<file path="src/rtl/classifier_vector_loader.sv">
// -----------------------------------------------------------------------------
// classifier_vector_loader
//
// Streams feature values in one per beat and packs NUM_A of them into the flat
// input bus of a combinational classifier. Once a complete vector is loaded,
// the bus is held for SETTLE cycles so the classifier output can settle. The
// class is then registered and offered on a valid/ready output port.
// Loading, settling and output never overlap, so one vector is in flight at
// a time.
//
// Ports
//   clk        rising-edge clock
//   rst_n      asynchronous active-low reset
//   s_valid    feature beat valid
//   s_ready    loader can accept a beat (only in the LOAD state)
//   s_data     unsigned feature value, WIDTH_A bits
//   s_last     marks the final beat of a vector
//   cls_inp    registered feature bus to the classifier, slot 0 in the LSBs
//   cls_out    classifier result, combinational in cls_inp
//   m_valid    class result valid
//   m_ready    downstream accepts the result
//   m_class    registered class
//   m_count    number of results delivered, wraps 0xFFFF -> 0
//   err_frame  one-cycle pulse: framing error, the partial vector was dropped
// -----------------------------------------------------------------------------
module classifier_vector_loader #(
  parameter int NUM_A    = 4,
  parameter int WIDTH_A  = 4,
  parameter int OUTWIDTH = 2,
  parameter int SETTLE   = 2
) (
  input  logic                       clk,
  input  logic                       rst_n,
  input  logic                       s_valid,
  output logic                       s_ready,
  input  logic [WIDTH_A-1:0]         s_data,
  input  logic                       s_last,
  output logic [NUM_A*WIDTH_A-1:0]   cls_inp,
  input  logic [OUTWIDTH-1:0]        cls_out,
  output logic                       m_valid,
  input  logic                       m_ready,
  output logic [OUTWIDTH-1:0]        m_class,
  output logic [15:0]                m_count,
  output logic                       err_frame
);

  localparam int VEC_W = NUM_A * WIDTH_A;
  localparam int IDX_W = (NUM_A  > 1) ? $clog2(NUM_A)  : 1;
  localparam int CNT_W = (SETTLE > 1) ? $clog2(SETTLE) : 1;

  localparam logic [IDX_W-1:0] LAST_IDX = IDX_W'(NUM_A - 1);
  localparam logic [CNT_W-1:0] LAST_CNT = CNT_W'(SETTLE - 1);

  typedef enum logic [1:0] {
    ST_LOAD   = 2'd0,
    ST_SETTLE = 2'd1,
    ST_OUTPUT = 2'd2
  } state_t;

  state_t                state_q,     state_d;
  logic [IDX_W-1:0]      idx_q,       idx_d;
  logic [CNT_W-1:0]      cnt_q,       cnt_d;
  logic [VEC_W-1:0]      cls_inp_q,   cls_inp_d;
  logic [OUTWIDTH-1:0]   m_class_q,   m_class_d;
  logic                  m_valid_q,   m_valid_d;
  logic [15:0]           m_count_q,   m_count_d;
  logic                  err_frame_q, err_frame_d;

  logic s_ready_int;
  logic beat;
  logic last_slot;
  logic frame_end;
  logic frame_err;
  logic settle_done;
  logic m_fire;

  // Handshake qualifiers shared by the next-state and datapath logic.
  assign beat        = s_valid & s_ready_int;
  assign last_slot   = (idx_q == LAST_IDX);
  // A vector is well framed only when s_last coincides with the final slot;
  // any disagreement between the two is a framing error.
  assign frame_end   = beat & last_slot & s_last;
  assign frame_err   = beat & (last_slot ^ s_last);
  assign settle_done = (cnt_q == LAST_CNT);
  assign m_fire      = m_valid_q & m_ready;

  // ---------------------------------------------------------------------------
  // State and datapath registers
  // ---------------------------------------------------------------------------
  always_ff @(posedge clk or negedge rst_n) begin
    if (!rst_n) begin
      state_q     <= ST_LOAD;
      idx_q       <= '0;
      cnt_q       <= '0;
      cls_inp_q   <= '0;
      m_class_q   <= '0;
      m_valid_q   <= 1'b0;
      m_count_q   <= '0;
      err_frame_q <= 1'b0;
    end else begin
      state_q     <= state_d;
      idx_q       <= idx_d;
      cnt_q       <= cnt_d;
      cls_inp_q   <= cls_inp_d;
      m_class_q   <= m_class_d;
      m_valid_q   <= m_valid_d;
      m_count_q   <= m_count_d;
      err_frame_q <= err_frame_d;
    end
  end

  // ---------------------------------------------------------------------------
  // Next-state logic
  // ---------------------------------------------------------------------------
  always_comb begin
    state_d = state_q;
    unique case (state_q)
      ST_LOAD:   if (frame_end)   state_d = ST_SETTLE;
      ST_SETTLE: if (settle_done) state_d = ST_OUTPUT;
      ST_OUTPUT: if (m_fire)      state_d = ST_LOAD;
      default:                    state_d = ST_LOAD;
    endcase
  end

  // ---------------------------------------------------------------------------
  // Datapath next values
  // ---------------------------------------------------------------------------
  always_comb begin
    idx_d       = idx_q;
    cnt_d       = cnt_q;
    cls_inp_d   = cls_inp_q;
    m_class_d   = m_class_q;
    m_valid_d   = m_valid_q;
    m_count_d   = m_count_q;
    err_frame_d = 1'b0;

    unique case (state_q)
      ST_LOAD: begin
        cnt_d = '0;
        if (beat) begin
          // Every accepted beat lands in its slot, even one that turns out to
          // be badly framed; stale slots are simply overwritten later.
          for (int i = 0; i < NUM_A; i++) begin
            if (idx_q == IDX_W'(i)) begin
              cls_inp_d[i*WIDTH_A +: WIDTH_A] = s_data;
            end
          end
          if (frame_err) begin
            idx_d       = '0;
            err_frame_d = 1'b1;
          end else if (!last_slot) begin
            idx_d = idx_q + IDX_W'(1);
          end else begin
            idx_d = '0;
          end
        end
      end

      ST_SETTLE: begin
        // cls_inp has been stable for SETTLE edges when this fires, so the
        // classifier output is safe to capture.
        if (settle_done) begin
          m_class_d = cls_out;
          m_valid_d = 1'b1;
          cnt_d     = '0;
        end else begin
          cnt_d = cnt_q + CNT_W'(1);
        end
      end

      ST_OUTPUT: begin
        if (m_fire) begin
          m_valid_d = 1'b0;
          m_count_d = m_count_q + 16'd1;
          idx_d     = '0;
        end
      end

      default: begin
        idx_d = '0;
        cnt_d = '0;
      end
    endcase
  end

  // ---------------------------------------------------------------------------
  // Outputs
  // ---------------------------------------------------------------------------
  always_comb begin
    s_ready_int = (state_q == ST_LOAD);
  end

  assign s_ready   = s_ready_int;
  assign cls_inp   = cls_inp_q;
  assign m_valid   = m_valid_q;
  assign m_class   = m_class_q;
  assign m_count   = m_count_q;
  assign err_frame = err_frame_q;

endmodule

</file>
<file path="config.mk">
export PLATFORM = ihp-sg13g2
export DESIGN_NAME = classifier_vector_loader
export DESIGN_NICKNAME = d
export VERILOG_FILES = /design/src/rtl/classifier_vector_loader.sv
export SDC_FILE = /design/constraint.sdc
export NUM_CORES = 1
export LEC_CHECK = 0
export BUFFER_PORTS_ARGS = -buffer_cell sg13g2_buf_2
export CORE_UTILIZATION = 48
export DETAILED_ROUTE_END_ITERATION = 10
export PLACE_DENSITY_LB_ADDON = 0.1
export SYNTH_ARGS = -nofsm -noshare
export SYNTH_HDL_FRONTEND = slang
export SYNTH_SLANG_ARGS = --single-unit
</file>
<file path="constraint.sdc">
create_clock -name clk -period 1.2 [get_ports clk]
set_clock_uncertainty 0.2 [all_clocks]
set_input_delay 0.06 -clock clk [delete_from_list [all_inputs] [get_ports clk]]
set_output_delay 0.06 -clock clk [all_outputs]
set_load 0.02 [all_outputs]
</file>
== Word level (Yosys, flattened, before mapping) ==
Index checks and enable logic that the tools add are counted.
Storage, ports and cells
  register bits after elaboration: 41
  input bits: 11
  output and inout bits: 37
  word-level logic and storage cells: 58
Operators by class
  reduce and logical (&&, ||, !) cells: 12
  multiplexer cells: 16
  bitwise logic cells: 7
  equal/unequal tests: 9
  add/sub/neg operators: 3
Operator list (number)
  3-bit AND reduction: 7
  16-bit by 1-bit adder with 16-bit output (second input constant): 1
  2-bit 2-to-1 mux: 6
  2-bit case mux with 3 select lines: 2
  2-bit equality test (second input constant): 3
  1-bit 2-to-1 mux: 6
  1-bit AND: 5
  2-bit by 1-bit equality test with 1-bit output (second input constant): 2
  2-bit zero test: 2
  2-bit by 1-bit inequality test with 1-bit output (second input constant): 2
  2-bit inequality test (second input constant): 2
  1-bit case mux with 2 select lines: 2
  2-bit AND reduction: 2
  2-bit by 1-bit adder with 2-bit output (second input constant): 1
  2-bit nonzero test: 1
  1-bit adder (second input constant): 1
  1-bit NOT: 1
  1-bit bitwise XOR: 1

== Logic depth before layout (Yosys ltp) ==
Gate-level depths: netlist of the first run.
  depth in word-level cells: 6
  gate-level depth with buffers: 6

== Least setup slack after synthesis of the first run ==
OpenSTA, ideal clock, no wires.
  path kind: reg2reg
  start point: reg m_count_q[0] (netlist: m_count[0])
  end point: reg m_count_q[14] (netlist: m_count[14])
  required time: 0.875 ns
  arrival time: 0.947 ns
  path buffers: 1
  period minus slack after synthesis: 1.272 ns
  slack: -0.072 ns
  cell stages (with the launch flop): 6
  cells stage by stage: dfrbpq_1 > nand4_1 > nor4_2 > buf_8 > nand4_1 > xnor2_1
On the way
  word-level cells in the longest chain between the ends: 1
Ends and longest elaborated chain
  from (decl): RTL line 66  | logic [15:0] m_count_q, m_count_d;
  from (signal assigned): RTL line 107  | m_count_q <= m_count_d;
  16-bit by 1-bit adder with 16-bit output: RTL line 174  | m_count_d = m_count_q + 16'd1;
No other way between the ends.
A chain may end at the register's enable or synchronous reset.

== Final worst setup path of the first run ==
  start point: reg m_count_q[0] (netlist: m_count[0])
  end point: reg m_count_q[15] (netlist: m_count[15])
Same word-level chain as after synthesis.

==> out/qor.csv, run 1 <==
stage,metric,value,unit
outcome,outcome,finished with violations,
outcome,violations,negative hold slack,
clock_tree,clkLatencyLatePin,220,ps
global_route,grt_use_total,5.912,%
layout,layout-drive-gt1-share,31.56,%
floorplanning,initial_core_util,50.10,%
power_and_ir_drop,leakage,169.5,nW
synth,synth_area,3264,um^2
run,maxCapViolations,0,
layout,final_design_area_no_fill,4257,um^2
detailed_routing,ant_nets,0,
timing,finalSetupViolCount,0,
floorplanning,die_y,117.5,um
detailed_routing,metal3_wirelength,2458,um
synth,ys_warn_count,1,
detailed_routing,drt_first_pass_iters,4,
timing,drv_slew,0,
clock_tree,cts_tree,built,
setup_path,cp-end-kind,register,
timing,max_freq,836.5,MHz
layout,final_nets,250,
clock_tree,htreeDepth,3,
synth,synth_fp_nets,153,
placed_design,io_buffers,47,
placed_design,place_hpwl,4333,um
floorplanning,num_rows,21,
detailed_routing,viasPerCell,5.455,
clock_tree,cts.clk_slew.worst_paths,40,ps
floorplanning,io_pins,48,
setup_path,crit_type,register to register,
setup_path,critPathArrivalTime,1100,ps
floorplanning,dieArea,13800,um^2
placed_design,postPlaceCellArea,3832,um^2
hold_path,hold_path.class,input pin to register,
timing,worst_pin_slew,232.4,ps
layout,diodes,0,
setup_path,crit_path_start_kind,register,
global_route,grt_max_degree,9,
synth,synth_compound_gate_area_share,3.501,%
floorplanning,core_region_area,6516,um^2
detailed_routing,drt-initial-drc-count,76,
setup_path,required,1110,ps
setup_path,r2r_slack,5,ps
setup_path,cp.buffers_inverters,1,
power_and_ir_drop,max-vdd-ir-drop,5038,uV
global_route,grt_pass1_wl,9064,um
synth,ys_seq_area_share,61.53,%
timing,fin_tns_setup,0,ps
power_and_ir_drop,power_per_cell_area,1006,nW/um^2
timing,rsz0062_at_grt,yes,
synth,synth_comb_area_leader,simple AND/OR/NAND/NOR gates,
detailed_routing,drt-wirelength-per-cell,23.11,um
timing,slew_headroom,90.73,%
clock_tree,clock-sinks,41,
global_route,grt_pass1_vias,1424,
synth,synthXorXnorAreaFrac,7.560,%
clock_tree,numCtsBuffers,9,
global_route,overflow,0,
detailed_routing,drcViolationCount,0,
synth,synth.distinct_cells,26,
timing,fin_crit_sh,99.62,%
global_route,antenna_found_initial,0,
clock_tree,root_buffer,buf_4,
detailed_routing,routed-via-count,1331,
setup_path,slowest_delay,190,ps
timing,drv_fanout,0,
placed_design,place_congestion,0.4993,
setup_path,critPathMostFrequentCell,nand4_1,
layout,nFillCells,326,
detailed_routing,wl,5639,um
synth,synth-simple-area-share,14.23,%
detailed_routing,wl_metal2,3130,um
synth,synth_cells,142,
floorplanning,die_w,117.5,um
timing,hold_viol,1,
detailed_routing,dr_wl_metal4,49,um
layout,area_growth,30.41,%
timing,timing.hold.ws,-4.788,ps
setup_path,critical_path.slowest_cell,dfrbpq_2,
synth,syn_avg_cell_area,22.99,um^2
timing,period_minus_slack,1195,ps
synth,ys_seq_elements,41,
setup_path,cpLargestDelayFamily,simple AND/OR/NAND/NOR gates,
setup_path,cp_max_fo,8,
clock_tree,clock_path_buffers,2,
synth,muxShareOfSynthArea,10.01,%
setup_path,crit_chain,nand4_1 > nor4_2 > buf_2 > nand4_1 > xnor2_1,
floorplanning,taps,0,
==> synth_stat cells <==
| master | n | area share (%) |
|---|---|---|
| nor2_1 | 5 | 1.1 |
| inv_1 | 5 | 0.83 |
| nor4_2 | 3 | 2.0 |
| and2_1 | 3 | 0.83 |
| buf_4 | 1 | 0.44 |
| nand2b_1 | 2 | 0.56 |
| nor3_2 | 2 | 1.0 |
| nor3_1 | 2 | 0.56 |
| nand2b_2 | 2 | 0.89 |
| nand3b_1 | 2 | 0.78 |
| xor2_1 | 4 | 1.8 |
| mux2_1 | 18 | 10 |
| dfrbpq_1 | 41 | 62 |
| a21o_1 | 1 | 0.39 |
| buf_8 | 2 | 1.4 |
| nand4_1 | 7 | 2.3 |
| buf_1 | 2 | 0.44 |
| a21oi_1 | 4 | 1.1 |
| a22oi_1 | 1 | 0.33 |
| nand2_1 | 8 | 1.8 |
| xnor2_1 | 13 | 5.8 |
| and3_1 | 1 | 0.39 |
| nor4_1 | 1 | 0.33 |
| o21ai_1 | 6 | 1.7 |
| nor2b_1 | 1 | 0.28 |
| nand3_1 | 5 | 1.4 |
==> layer usage <==
layer | vias up | GRT usage (%) | share of wire, %
Metal5 | - | 0 | 0
Metal4 | 0 | 0 | 0.87
Metal3 | 14 | 9.058 | 44
Metal2 | 592 | 15.40 | 56
Metal1 | 725 | - | -
==> state kept, by name (all words and copies together), names as in the netlist <==
| name | flops |
|---|---|
| cls_inp | 16 |
| cnt_q | 1 |
| err_frame | 1 |
| idx_q | 2 |
| m_class | 2 |
| m_count | 16 |
| m_valid | 1 |
| state_q | 2 |
==> power by group <==
group	internal, W	switching (W)
sequential	0.00241	0.000159
combinational	0.000558	0.000550
clock	0.000293	0.000310
total	0.00327	0.00102
==> worst paths after layout <==
check                                          end                    start  cells after the start
max in group asynchronous   cls_inp[6]$_DFFE_PN0P_                    rst_n                      4
min reg2reg                m_count[15]$_DFFE_PN0P_  m_count[15]$_DFFE_PN0P_                      1
min in group asynchronous   m_count[6]$_DFFE_PN0P_                    rst_n                      2
min                         m_count[4]$_DFFE_PN0P_                  m_ready                      5
max reg2reg                m_count[15]$_DFFE_PN0P_   m_count[0]$_DFFE_PN0P_                      5
max                        m_count[15]$_DFFE_PN0P_   m_count[0]$_DFFE_PN0P_                      5
==> kinds of logic after synthesis <==
| group | count (synthesis) |
|---|---|
| xor+xnor | 17 |
| simple gates | 44 |
| compound gates | 12 |
| mux | 18 |
| flops | 41 |
| buf+inv | 10 |
==> final cells by class <==
type | instances | area (um^2) | area share (%)
timing repair buffer | 91 | 881.8 | 20.72
inverter | 5 | 27.22 | 0.6394
multi-input combinational | 91 | 1159 | 27.24
clock buffer | 9 | 130.6 | 3.069
sequential | 41 | 2019 | 47.44
clock inverter | 7 | 38.10 | 0.8951
==> cells in the final DEF (no fill, tap or decap) <==
cell type and n:
buf_8 1, dlygate4sd3_1 11, and3_1 1, o21ai_1 6, a22oi_1 1, nor3_2 2
mux2_1 18, dfrbpq_1 35, xnor2_1 13, nor2b_1 1, nand2b_2 2, nor2_1 5
nand3_1 5, nor3_1 2, nand2_1 6, nor4_1 1, xor2_1 4, buf_4 11
inv_1 12, a21oi_1 4, buf_2 50, nor4_2 3, nand2_2 2, nand4_1 7
buf_1 27, a21o_1 1, and2_1 3, nand2b_1 2, dfrbpq_2 6, nand3b_1 2
==> repair_timing <==
item	4_1_cts	5_1_grt
setup endpoints to repair	9	26
setup buffers	2	3
resized for setup	3	7
endpoints found under the hold margin	27	2
pin swaps	4	4
hold buffers	10	1
==> tightest hold or removal path, delay by kind of cell <==
| kind | cells | cell delay, ps |
|---|---|---|
| buf+inv | 2 | 160 |
| xor+xnor | 1 | 60 |
| simple gates | 2 | 110 |
==> through the flow <==
| step | setup slack [ps] | utilization [%] | instances | hold slack [ps] | power [W] |
|---|---|---|---|---|---|
| finish | 4.586 | 65.33 | 244 | -4.788 | 0.004284 |
| detailed placement | -57.74 | 58.81 | 212 | 60.83 | 0.003675 |
| global placement | -16.85 | 58.81 | 212 | 50.72 | 0.003641 |
| global route | -81.75 | 65.33 | 244 | 12.03 | 0.004484 |
| CTS | 1.260 | 64.30 | 240 | -88.05 | 0.004302 |
| floorplan | -32.45 | - | 142 | -42.99 | 0.003230 |
Note: power is estimated with default switching activity, not from simulation.
==> run 2, diff against run 1 <==
--- a/config.mk
+++ b/config.mk
@@ -6,9 +6,10 @@
 export NUM_CORES = 1
 export LEC_CHECK = 0
 export BUFFER_PORTS_ARGS = -buffer_cell sg13g2_buf_2
-export CORE_UTILIZATION = 48
+export CORE_UTILIZATION = 53
 export DETAILED_ROUTE_END_ITERATION = 10
 export PLACE_DENSITY_LB_ADDON = 0.1
+export SKIP_CTS_REPAIR_TIMING = 1
 export SYNTH_ARGS = -nofsm -noshare
 export SYNTH_HDL_FRONTEND = slang
 export SYNTH_SLANG_ARGS = --single-unit
==> constraint.sdc (replaced) <==
create_clock -name clk -period 1.35 [get_ports clk]
set_clock_uncertainty 0.2 [all_clocks]
set_input_delay 0.0675 -clock clk [delete_from_list [all_inputs] [get_ports clk]]
set_output_delay 0.0675 -clock clk [all_outputs]
set_load 0.02 [all_outputs]
==> run 2 against run 1 <==
Net effect: maximum frequency is 4.6% lower; the flow still finishes with violations (negative hold slack); sequential share of layout area increased by 1.7 points; critical path depth unchanged.
==> out/qor.csv, run 2 (synthesized netlist as in run 1, its figures left out) <==
stage,metric,value,unit,change
clock_tree,root_buffer,buf_4,,
timing,rsz0062_at_grt,no,,
setup_path,cp-end-kind,register,,
global_route,overflow,0,,unchanged
global_route,grt.busiest_layer,Metal2,,
placed_design,place_hpwl,4340,um,+0.17%
power_and_ir_drop,leakage,135.9,nW,-20%
layout,fin_cells,229,,-6.1%
clock_tree,clock_path_buffers,2,,unchanged
clock_tree,numCtsBuffers,9,,unchanged
power_and_ir_drop,power_per_cell_area,924.1,nW/um^2,-8.2%
layout,area_growth,25.12,%,
timing,fin_tns_setup,0,ps,unchanged
timing,timing.hold.ws,-56.89,ps,-52.10 ps
floorplanning,die_w,113.5,um,-3.4%
layout,diodes,0,,unchanged
timing,max_freq,797.8,MHz,-4.6%
detailed_routing,routed-via-count,1261,,-5.3%
timing,drv_slew,0,,unchanged
floorplanning,num_rows,20,,-4.8%
detailed_routing,drt_first_pass_iters,4,,unchanged
placed_design,dp_cells,202,,-4.7%
timing,slew_headroom,87.89,%,-2.8 points
floorplanning,core_region_area,5879,um^2,-9.8%
placed_design,io_buffers,47,,unchanged
floorplanning,die_y,113.5,um,-3.4%
clock_tree,clock-sinks,41,,unchanged
detailed_routing,wl,5608,um,-0.55%
timing,hold_viol,4,,+3
setup_path,cp_max_fo,8,,unchanged
layout,layout_commonest_cell,buf_2,,
global_route,grt_pass1_vias,1318,,-7.4%
global_route,antenna_found_initial,0,,unchanged
hold_path,hold_path.class,input pin to register,,
setup_path,required,1260,ps,+150 ps
detailed_routing,drt-wirelength-per-cell,24.49,um,+6.0%
detailed_routing,drt-initial-drc-count,51,,-33%
timing,worst_pin_slew,303.7,ps,+71.37 ps
layout,final_nets,235,,-6.0%
timing,finalSetupViolCount,0,,unchanged
setup_path,crit_path_start_kind,register,,
global_route,grt_max_degree,9,,unchanged
layout,final_cell_mix,"buf_2, dfrbpq_1, mux2_1, buf_1, xnor2_1",,
floorplanning,dieArea,12880,um^2,-6.7%
timing,drv_fanout,0,,unchanged
detailed_routing,drcViolationCount,0,,unchanged
power_and_ir_drop,max-vdd-ir-drop,5390,uV,+7.0%
global_route,gr-usage-metal3,8.828,%,-0.23 points
clock_tree,clkLatencyLatePin,230,ps,about the same
timing,period_minus_slack,1253,ps,+58.05 ps
clock_tree,htreeDepth,3,,unchanged
global_route,gr-usage-metal4,0,%,unchanged
global_route,grt_pass1_wl,8560,um,-5.6%
floorplanning,initial_core_util,55.52,%,+5.4 points
clock_tree,cts_tree,built,,
setup_path,critPathArrivalTime,1170,ps,+70 ps
detailed_routing,viasPerCell,5.507,,+0.95%
timing,fin_crit_sh,92.85,%,-6.8 points
floorplanning,io_pins,48,,unchanged
detailed_routing,ant_nets,0,,unchanged
global_route,grt_use_total,6.286,%,+0.37 points
layout,layout-drive-gt1-share,28.38,%,-3.2 points
placed_design,postPlaceCellArea,3747,um^2,-2.2%
run,maxCapViolations,0,,unchanged
setup_path,crit_type,register to register,,
power_and_ir_drop,power,0.003774,W,-12%
floorplanning,taps,0,,unchanged
layout,final_design_area_no_fill,4084,um^2,-4.0%
outcome,outcome,finished with violations,,
global_route,grt_util_metal2,17.36,%,+2.0 points
placed_design,place_congestion,0.5041,,+0.96%
layout,nFillCells,286,,-12%
clock_tree,cts.clk_slew.worst_paths,40,ps,about the same
outcome,violations,negative hold slack,,
[run 2: path summary, 6_finish.rpt]
path	from	end	slack (ps)	depth (start not counted)
min in group asynchronous	rst_n	m_count[0]$_DFFE_PN0P_	0	2
worst max register to register	m_count[1]$_DFFE_PN0P_	m_count[15]$_DFFE_PN0P_	100	5
worst min-delay path	m_ready	idx_q[1]$_DFFE_PN0P_	-60	4
max in group asynchronous	rst_n	cls_inp[4]$_DFFE_PN0P_	790	2
worst min register to register	m_count[15]$_DFFE_PN0P_	m_count[15]$_DFFE_PN0P_	80	1
worst max-delay path	m_count[1]$_DFFE_PN0P_	m_count[15]$_DFFE_PN0P_	100	5
[run 2: power by group]
group | internal [W] | total, W | switching, W
clock network | 0.000260 | 0.000541 | 0.000281
logic | 0.000469 | 0.000956 | 0.000487
registers | 0.00214 | 0.00228 | 0.000141
total | 0.00286 | 0.00377 | 0.000909
[run 2: worst max-delay path, stage by stage (launching register included)]
cell and delay (ps):
dfrbpq_1 190, nand4_1 160, nor4_2 190, buf_4 160, nand4_1 130, xnor2_1 110
[run 2: stage by stage]
| stage | utilization (%) | hold WS (ps) | worst slack [ps] |
|---|---|---|---|
| 3_3_place_gp | 63.73 | 59.29 | 85.95 |
| 4_1_cts | 66.60 | -176.6 | 40.87 |
| 3_5_place_dp | 63.73 | 60.29 | 61.97 |
| 2_1_floorplan | - | -35.49 | 78.19 |
| 6_report | 69.48 | -56.89 | 96.53 |
| 5_1_grt | 69.48 | -36.84 | 1.343 |
[run 2: final cells by class]
class	count	area [um^2]	share of cell area (%)
Clock buffer	9	130.6	3.199
Clock inverter	7	38.10	0.9329
Inverter	5	27.22	0.6664
Multi-Input combinational cell	91	1152	28.21
Sequential cell	41	2009	49.18
Timing Repair Buffer	76	727.6	17.81
[run 2: routing by layer]
metal	wire length [um]	vias up	part of all wire, %
Metal5	0	-	0
Metal1	-	695	-
Metal4	81	0	1.4
Metal3	2279	14	41
Metal2	3247	552	58
==> run 3, diff against run 2 <==
--- a/config.mk
+++ b/config.mk
@@ -8,6 +8,7 @@
 export BUFFER_PORTS_ARGS = -buffer_cell sg13g2_buf_2
 export CORE_UTILIZATION = 53
 export DETAILED_ROUTE_END_ITERATION = 10
+export MAX_ROUTING_LAYER = Metal4
 export PLACE_DENSITY_LB_ADDON = 0.1
 export SKIP_CTS_REPAIR_TIMING = 1
 export SYNTH_ARGS = -nofsm -noshare
==> run 3 against run 2 <==
Net effect: the run still ends with negative hold slack unresolved; maximum frequency hardly changed; via count is 0.40% lower; worst hold slack better by 16 ps; setup slack hardly changed; critical path type unchanged; largest power group unchanged.
==> out/qor.csv, run 3 (synthesized netlist as in run 1, its figures left out) <==
stage,metric,value,unit,change
detailed_routing,dr_wl_metal4,39,um,-52%
detailed_routing,drt-initial-drc-count,38,,-25%
clock_tree,clock_path_buffers,2,,unchanged
global_route,grt_pass1_wl,8604,um,+0.51%
setup_path,cp_max_fo,8,,unchanged
placed_design,io_buffers,47,,unchanged
detailed_routing,drcViolationCount,0,,unchanged
layout,nFillCells,286,,unchanged
setup_path,cp-end-kind,register,,
floorplanning,initial_core_util,55.52,%,unchanged
setup_path,critPathMostFrequentCell,nand4_1,,
detailed_routing,wl_metal2,3283,um,+1.1%
floorplanning,core_region_area,5879,um^2,unchanged
timing,worst_pin_slew,304.4,ps,+0.6769 ps
floorplanning,taps,0,,unchanged
detailed_routing,ant_nets,0,,unchanged
timing,worst_slack,96.09,ps,-0.4459 ps
setup_path,crit_chain,nand4_1 > nor4_2 > buf_4 > nand4_1 > xnor2_1,,
placed_design,place_hpwl,4340,um,unchanged
outcome,outcome,finished with violations,,
power_and_ir_drop,leakage,135.9,nW,unchanged
detailed_routing,wl,5608,um,unchanged
floorplanning,dieArea,12880,um^2,unchanged
setup_path,cpLargestDelayFamily,simple AND/OR/NAND/NOR gates,,
detailed_routing,metal3_wirelength,2286,um,+0.31%
detailed_routing,drt_first_pass_iters,4,,unchanged
setup_path,critPathArrivalTime,1170,ps,about the same
setup_path,slowest_delay,190,ps,about the same
setup_path,required,1260,ps,about the same
global_route,antenna_found_initial,0,,unchanged
placed_design,dp_cells,202,,unchanged
clock_tree,cts.clk_slew.worst_paths,40,ps,about the same
detailed_routing,drt-wirelength-per-cell,24.49,um,unchanged
detailed_routing,routed-via-count,1256,,-0.40%
hold_path,hold_path.class,input pin to register,,
timing,period_minus_slack,1254,ps,+0.4459 ps
layout,final_nets,235,,unchanged
layout,fin_cells,229,,unchanged
timing,drv_slew,0,,unchanged
floorplanning,die_w,113.5,um,unchanged
clock_tree,htreeDepth,3,,unchanged
clock_tree,numCtsBuffers,9,,unchanged
run,maxCapViolations,0,,unchanged
global_route,grt_max_degree,9,,unchanged
placed_design,place_congestion,0.6249,,+24%
setup_path,cp.buffers_inverters,1,,unchanged
layout,layout_commonest_cell,buf_2,,
clock_tree,root_buffer,buf_4,,
floorplanning,num_rows,20,,unchanged
floorplanning,io_pins,48,,unchanged
timing,fin_tns_setup,0,ps,unchanged
power_and_ir_drop,max-vdd-ir-drop,5394,uV,about the same
setup_path,crit_path_start_kind,register,,
timing,timing.hold.ws,-40.81,ps,+16.08 ps
clock_tree,cts_tree,built,,
power_and_ir_drop,power_per_cell_area,924.7,nW/um^2,about the same
timing,drv_fanout,0,,unchanged
layout,post-route-util,69.48,%,unchanged
timing,slew_headroom,87.86,%,about the same
global_route,grt_use_total,8.749,%,+2.5 points
layout,diodes,0,,unchanged
timing,max_freq,797.5,MHz,about the same
placed_design,post-place-ws,61.97,ps,unchanged
global_route,overflow,0,,unchanged
clock_tree,clkLatencyLatePin,230,ps,about the same
floorplanning,die_y,113.5,um,unchanged
clock_tree,clock-sinks,41,,unchanged
setup_path,crit_type,register to register,,
timing,finalSetupViolCount,0,,unchanged
outcome,violations,negative hold slack,,
layout,layout-drive-gt1-share,28.38,%,unchanged
detailed_routing,viasPerCell,5.485,,-0.40%
layout,area_growth,25.12,%,unchanged
timing,hold_viol,4,,unchanged
timing,rsz0062_at_grt,no,,
timing,fin_crit_sh,92.88,%,about the same
layout,final_cell_mix,"buf_2, dfrbpq_1, mux2_1, buf_1, xnor2_1",,
global_route,grt_pass1_vias,1323,,+0.38%
setup_path,critical_path.slowest_cell,dfrbpq_1,,
[run 3: layout make-up]
cell class	count	area, um^2	area share, %
Sequential cell	41	2009	49.18
Multi-Input combinational cell	91	1152	28.21
Timing Repair Buffer	76	727.6	17.81
Clock buffer	9	130.6	3.199
Clock inverter	7	38.10	0.9329
Inverter	5	27.22	0.6664
[run 3: through the flow]
stage          total power, W  cell area, um^2
4_1_cts              0.003796             3915
3_3_place_gp         0.003219             3747
6_report             0.003777             4084
5_1_grt              0.003963             4084
3_5_place_dp         0.003254             3747
2_1_floorplan        0.002863             3264
[run 3: report_power, final]
part | total [W] | switching, W | internal [W]
registers | 0.00228 | 0.000142 | 0.00214
logic | 0.000957 | 0.000488 | 0.000469
clock network | 0.000542 | 0.000282 | 0.000260
total | 0.00378 | 0.000912 | 0.00286
[run 3: path summary, 6_finish.rpt]
path / endpoint / startpoint / slack (ps) / cells after the start
setup / recovery: m_count[15]$_DFFE_PN0P_ / m_count[1]$_DFFE_PN0P_ / 100 / 5
hold / removal: idx_q[1]$_DFFE_PN0P_ / m_ready / -40 / 4
setup reg to reg: m_count[15]$_DFFE_PN0P_ / m_count[1]$_DFFE_PN0P_ / 100 / 5
hold reg to reg: m_count[15]$_DFFE_PN0P_ / m_count[15]$_DFFE_PN0P_ / 80 / 1
max in group asynchronous: cls_inp[4]$_DFFE_PN0P_ / rst_n / 790 / 2
min in group asynchronous: m_count[0]$_DFFE_PN0P_ / rst_n / 10 / 2
[run 3: tightest hold or removal path, cell delays in order]
cell	delay (ps)
buf_2	70
a21oi_1	100
nand3_1	60
o21ai_1	50
[run 3: per-layer routing]
layer / up-vias / global-route usage [%] / share of wire (%)
Metal5: - / - / 0
Metal2: 552 / 17.39 / 59
Metal1: 695 / - / -
Metal4: 0 / 0 / 0.70
Metal3: 9 / 8.828 / 41
